File: src/rtl/key_event_queue.sv
// key_event_queue: decodes PS/2 scan bytes into {ext, brk, code} events,
// optionally filters typematic repeats, and buffers them in a fall-through FIFO.
module key_event_queue #(
    parameter int DEPTH = 8,
    parameter int FILTER_REPEAT = 1
) (
    input  logic                       clk,
    input  logic                       rst_n,
    input  logic [7:0]                 keycode,
    input  logic                       keypress,
    input  logic                       rd_en,
    input  logic                       clr_ovf,
    output logic [9:0]                 ev_data,
    output logic                       ev_valid,
    output logic [$clog2(DEPTH):0]     count,
    output logic                       overflow
);
    localparam int AW = $clog2(DEPTH);
    localparam logic [AW:0] FULL = (AW + 1)'(DEPTH);

    typedef enum logic [1:0] {IDLE, EXT, BRK, EXT_BRK} state_t;

    state_t          state, state_nxt;
    logic            is_e0, is_f0, brk_st, ev_done, ev_ext, match, push, pop, full, wr;
    logic [AW-1:0]   wr_ptr, rd_ptr;
    logic [8:0]      lm_key;
    logic            lm_valid;
    logic [9:0]      mem [DEPTH];

    always_comb begin
        is_e0     = keycode == 8'hE0;
        is_f0     = keycode == 8'hF0;
        brk_st    = state == BRK || state == EXT_BRK;
        ev_ext    = state == EXT || state == EXT_BRK;
        state_nxt = state;
        ev_done   = 1'b0;
        if (keypress) begin
            if (brk_st && (is_e0 || is_f0)) state_nxt = IDLE;
            else if (state == IDLE && is_e0) state_nxt = EXT;
            else if (state == IDLE && is_f0) state_nxt = BRK;
            else if (state == EXT && is_f0) state_nxt = EXT_BRK;
            else begin
                state_nxt = IDLE;
                ev_done   = 1'b1;
            end
        end
    end

    // A repeated make of the last held key is a typematic repeat and is dropped
    assign match = lm_valid && lm_key == {ev_ext, keycode};
    assign push  = ev_done && !(FILTER_REPEAT != 0 && !brk_st && match);
    assign full  = count == FULL;
    assign pop   = rd_en && ev_valid;
    assign wr    = push && (!full || pop);

    assign ev_valid = count != '0;
    assign ev_data  = ev_valid ? mem[rd_ptr] : '0;

    always_ff @(posedge clk or negedge rst_n) begin
        if (!rst_n) begin
            state    <= IDLE;
            wr_ptr   <= '0;
            rd_ptr   <= '0;
            count    <= '0;
            overflow <= 1'b0;
            lm_key   <= '0;
            lm_valid <= 1'b0;
        end else begin
            state <= state_nxt;
            if (wr) wr_ptr <= wr_ptr + 1'b1;
            if (pop) rd_ptr <= rd_ptr + 1'b1;
            count <= count + {{AW{1'b0}}, wr} - {{AW{1'b0}}, pop};
            if (push && full && !pop) overflow <= 1'b1;
            else if (clr_ovf) overflow <= 1'b0;
            if (FILTER_REPEAT != 0 && ev_done) begin
                if (brk_st) begin
                    if (match) lm_valid <= 1'b0;
                end else if (!match) begin
                    lm_key   <= {ev_ext, keycode};
                    lm_valid <= 1'b1;
                end
            end
        end
    end

    always_ff @(posedge clk) begin
        if (wr) mem[wr_ptr] <= {ev_ext, brk_st, keycode};
    end
endmodule

File: config.mk
export PLATFORM = asap7
export DESIGN_NAME = key_event_queue
export DESIGN_NICKNAME = d
export VERILOG_FILES = /design/src/rtl/key_event_queue.sv
export SDC_FILE = /design/constraint.sdc
export NUM_CORES = 1
export LEC_CHECK = 0
export BUFFER_PORTS_ARGS = -buffer_cell BUFx3_ASAP7_75t_R
export CAP_MARGIN = 15
export CORE_MARGIN = 3
export CORE_UTILIZATION = 55
export CORNER = TC
export CTS_CLUSTER_DIAMETER = 5
export CTS_CLUSTER_SIZE = 28
export DETAILED_ROUTE_END_ITERATION = 12
export GPL_TIMING_DRIVEN = 0
export PLACE_DENSITY = 0.76
export SKIP_LAST_GASP = 1
export SLEW_MARGIN = 20
export SYNTH_ARGS = -nofsm -noshare
export SYNTH_HDL_FRONTEND = slang
export SYNTH_SLANG_ARGS = --single-unit
File: constraint.sdc
# times in ps, capacitances in fF
create_clock -name clk -period 435 [get_ports clk]
set_input_delay 21.75 -clock clk [delete_from_list [all_inputs] [get_ports clk]]
set_output_delay 21.75 -clock clk [all_outputs]
set_load 10 [all_outputs]
======== Word level (Yosys, flattened, before mapping) ========
Memories as Yosys holds them, arrays and structs flattened.
Cells that the tools add are included.
operators by class
  add/subtract/negate cells ............... 4
  eq/ne operators ......................... 9
  multiplexer cells ....................... 17
  bitwise operators ....................... 2
  reduce and logical (&&, ||, !) cells .... 24
operators with widths
  operator             count
  $eq 8x8->1 const B   2
  $mux 1               12
  $logic_and 1x1->1    11
  $mux 10              1
  $eq 9x9->1           1
  $mux 2               4
  $add 3x1->3 const B  2
  $reduce_and 3->1     2
  $add 4x1->4          1
  $eq 2x2->1 const B   2
  $eq 4x4->1 const B   1
  $logic_not 1->1      4
  $logic_or 1x1->1     4
  $reduce_bool 4->1    1
  $sub 4x1->4          1
  $eq 2x1->1 const B   1
  $logic_not 2->1      1
  $ne 2x1->1 const B   1
  $ne 2x2->1 const B   1
  $not 1->1            2
  $reduce_bool 2->1    1
word-level totals
  register bits after elaboration ......... 23
  bits in writable memories ............... 80
  output and inout bits ................... 16
  word-level logic and storage cells ...... 64
  memories kept ........................... 1
memory list
  name  depth  width  rd ports  clocked after memory_dff  write ports  line  source
  mem   8      10     1         0                         1            28    logic [9:0] mem [DEPTH];

======== Logic depth before layout (Yosys ltp) ========
  word-level depth ........................ 11
  depth in mapped cells ................... 11
  mapped depth without buffers ............ 8

======== Worst setup path before layout ========
Ideal clock, no wire load.
  path kind ............................... flip-flop to flip-flop
  start ................................... register lm_key[1]
  end ..................................... register count[2]
  data arrival time ....................... 375.4 ps
  data required time ...................... 414.9 ps
  slack ................................... 39.5 ps
  stages on the path, launching flop included .. 11
  path buffers ............................ 2
  period minus slack after synthesis ...... 395.5 ps
  path through ............................ DFFASRHQNx1 XNOR2x2 OR5x1 OR3x2 BUFx12f BUFx12f NAND2x2 AND3x2 FAx1 XNOR2x2 XNOR2x2
on the way
  longest elaborated chain between the ends .. 8
RTL lines
  what                    line  source
  from (decl)             26    logic [8:0] lm_key;
  from (signal assigned)  79    lm_key <= {ev_ext, keycode};
  $eq 9x9->1              50    assign match = lm_valid && lm_key == {ev_ext, keycode};
  $logic_and 1x1->1       50
  $logic_and 1x1->1       51    assign push = ev_done && !(FILTER_REPEAT != 0 && !brk_st && match);
  $logic_not 1->1         51
  $logic_and 1x1->1       51
  $logic_and 1x1->1       54    assign wr = push && (!full || pop);
  $add 4x1->4             72    count <= count + {{AW{1'b0}}, wr} - {{AW{1'b0}}, pop};
  $sub 4x1->4             72
  to (signal assigned)    72
  to (decl)               15    output logic [$clog2(DEPTH):0] count,
No other way between the ends.
A chain may end at the register's enable or synchronous reset.

======== Final worst setup path ========
Same ends and word-level chain as after synthesis.

==> run_results.csv <==
group,metric,value,unit
clock_tree,cts_htree_levels,3,
clock_tree,cts_setup_buffers,0,
sta,rsz0062_at_grt,"false",
route,totalWireLength,1946,µm
worst_setup_path,crit_fanout,10,
clock_tree,clkLatencyLatePin,68,ps
placed_design,pre_cts_slack,17.83,ps
pwr,p_leak,73.76,nW
clock_tree,cts_buffer_depth,2,
sta,hold_ws,4.129,ps
logic_synthesis,synth_flop_cell,"DFFHQNx1",
route,drt_iter0_markers,171,
logic_synthesis,syn_inst,618,
route,vias,6098,
worst_setup_path,r2r-end,"count[2]",
worst_setup_path,worstPathArrival,472,ps
clock_tree,cts_sinks,103,
grt,grt_max_degree,24,
worst_setup_path,rr_worst_depth,10,
logic_synthesis,synth.yosys.seq_area_share,0.3924,
clock_tree,cts_buffers,9,
floorplanning,initial_utilization,0.5659,
route,firstDrtPassIters,4,
placed_design,dp_cells,755,
worst_setup_path,crit_path_start,"lm_key[1]",
floorplanning,ios,29,
logic_synthesis,syn_avg_cell_area,0.1322,µm²
min_path,hp-class,"input port to flop",
sta,worst_slack,12.64,ps
grt,grt_pass1_vias,5521,
worst_setup_path,worstSetupEndpointType,"flop",
finish,syn_to_final_growth,10.92,%
finish,layout_common_cells,"INVx1, DFFHQNx1, AND4x1, BUFx2, OA211x2",
worst_setup_path,worst-setup-path-type,"flop to flop",
finish,drive_above_1_share,0.3319,
finish,utilization,0.6277,
finish,layout.cells.non_filler,784,
grt,grt.overflow.total,0,
sta,finalHoldViolations,0,
sta,finClkSkew,5.676,ps
sta,drv_slew,0,
clock_tree,cts_root_buf,"BUFx4",
logic_synthesis,synth_cell_type_count,37,
sta,fin_crit_sh,0.9710,
floorplanning,core,144.3,µm²
placed_design,gp_congestion,0.5736,
worst_setup_path,startpoint_type,"flop",
route,via_per_inst,7.778,
grt,grt_pass1_wl,2945,µm
finish,final_common_cell,"INVx1",
worst_setup_path,r2r_start,"lm_key[1]",
pwr,powerDensity,17730,nW/µm²
route,ant_nets,0,
floorplanning,die_width,18.19,µm
grt,grt_usage,0.07090,
logic_synthesis,yosys_warnings,1,
run_status,status,"completed",
logic_synthesis,async_reset_ff_frac,0.2233,
finish,fin_nets,705,
floorplanning,dieArea,330.7,µm²
floorplanning,rows,44,
placed_design,io_buffer_count,27,
pwr,max-vdd-ir-drop,4.499,mV
sta,period_minus_slack,422.4,ps
sta,relSlewSlack,0.6458,
route,wl_per_cell,2.482,µm
worst_setup_path,endpoint,"count[2]",
min_path,min_path_cells,5,
sta,tightest_slew,113.3,ps
placed_design,post-dp-hpwl,1425,µm
worst_setup_path,crit_required,485,ps
sta,max_freq,2.368,GHz
worst_setup_path,r2r_slack,13,ps
clock_tree,cts_tree,"built",
logic_synthesis,syn_area,81.68,µm²
logic_synthesis,ys_seq_elements,103,
sta,final-setup-viol-count,0,
floorplanning,fp.dieH,18.19,µm
finish,diodes,0,
route,drc,0,
clock_tree,clkTransAtPathRegs,30,ps
sta,setup-tns-final,0,ps
run,maxCapViolCount,0,
## critical path, stage by stage, from the launching register on
cell and delay [ps]:
DFFASRHQNx1 70, XNOR2x2 42, OR5x1 56, OR3x2 50, BUFx12f 30, BUFx12f 23
NAND2x2 13, AND3x2 33, FAx1 22, XNOR2x2 32, XNOR2x2 28
## cell families after synthesis
group                      after synthesis  share of synthesized area
and+or+nand+nor                        202                     0.2562
AOI/OAI and AO/OA                      159                     0.2094
buffers and inverters                  137                     0.1096
DFF                                    103                     0.3924
xor gates and xnor gates                15                    0.02945
adders and majority gates                1                   0.002499
other                                    1                  0.0005355
## registers in the layout, summed over array words and instances, names as in the netlist
name	count
mem	80
lm_key	9
state	2
lm_valid	1
wr_ptr	3
rd_ptr	3
count	4
overflow	1
## synth_stat cells (2+ instances only)
| library cell | n | share of area |
|---|---|---|
| INVx1 | 83 | 0.044 |
| DFFHQNx1 | 80 | 0.29 |
| AND4x1 | 79 | 0.099 |
| OA211x2 | 43 | 0.061 |
| BUFx2 | 39 | 0.035 |
| NAND2x1 | 38 | 0.041 |
| AOI21x1 | 35 | 0.050 |
| AO21x2 | 32 | 0.040 |
| AO21x1 | 28 | 0.030 |
| DFFASRHQNx1 | 23 | 0.11 |
| AND3x1 | 22 | 0.024 |
| OR3x1 | 21 | 0.022 |
| OA21x2 | 15 | 0.019 |
| OR4x1 | 15 | 0.019 |
| XNOR2x2 | 12 | 0.024 |
| NAND3x2 | 7 | 0.025 |
| NOR2x1 | 6 | 0.0064 |
| BUFx12f | 5 | 0.016 |
| BUFx3 | 4 | 0.0043 |
| BUFx6f | 4 | 0.0071 |
| OAI21x1 | 3 | 0.0043 |
| XOR2x2 | 3 | 0.0059 |
| AND2x2 | 2 | 0.0021 |
| BUFx4f | 2 | 0.0029 |
| NAND2x2 | 2 | 0.0036 |
| NOR3x1 | 2 | 0.0039 |
| OR2x2 | 2 | 0.0021 |
| OR5x1 | 2 | 0.0029 |
## metal layers
layer  wire (µm)  vias to the layer above  track usage  part of all wire
M6             0                        0            0                 0
M1             -                     2291            -                 -
M7             0                        -            0                 0
M5            55                        0      0.02008             0.028
M4           243                       51      0.02184              0.12
M3           958                      460       0.1446              0.49
M2           688                     3296       0.1558              0.35
## final cells by class
| class | instances | area [µm²] |
|---|---|---|
| fill | 761 | 53.74 |
| multi-input combinational | 377 | 40.63 |
| sequential | 103 | 32.05 |
| buffer | 54 | 5.336 |
| inverter | 83 | 3.645 |
| timing repair buffer | 40 | 3.310 |
| tap | 88 | 2.566 |
| clock buffer | 12 | 1.764 |
| tie | 23 | 1.006 |
| clock inverter | 4 | 0.2916 |
## power by group
group	total (W)	internal (W)	switching, W
sequential	0.000566	0.000488	0.0000782
clock	0.000180	0.0000833	0.0000967
combinational	0.000860	0.000386	0.000474
total	0.00161	0.000957	0.000649
## worst min-delay path by stage
stage | from | end | slack (ps)
floorplan | rst_n | count[0] | 0.6
global placement | clr_ovf | overflow | 32
detailed placement | clr_ovf | overflow | 32
CTS | rd_en | count[1] | 0.4
global route | clr_ovf | overflow | 1
finish | clr_ovf | overflow | 4
## stage by stage
step           instance area [µm²]  power [W]
2_1_floorplan                82.64   0.001285
3_3_place_gp                 87.57   0.001425
3_5_place_dp                 87.57   0.001436
4_1_cts                      90.43   0.001606
5_1_grt                      90.60   0.001655
6_report                     90.60   0.001606
## repair_timing
item	in CTS	in global routing
setup endpoints to repair	0	1
resized for setup	0	2
hold buffers	11	2
endpoints found under the hold margin	35	2
Power figures use the tool's default switching activity.
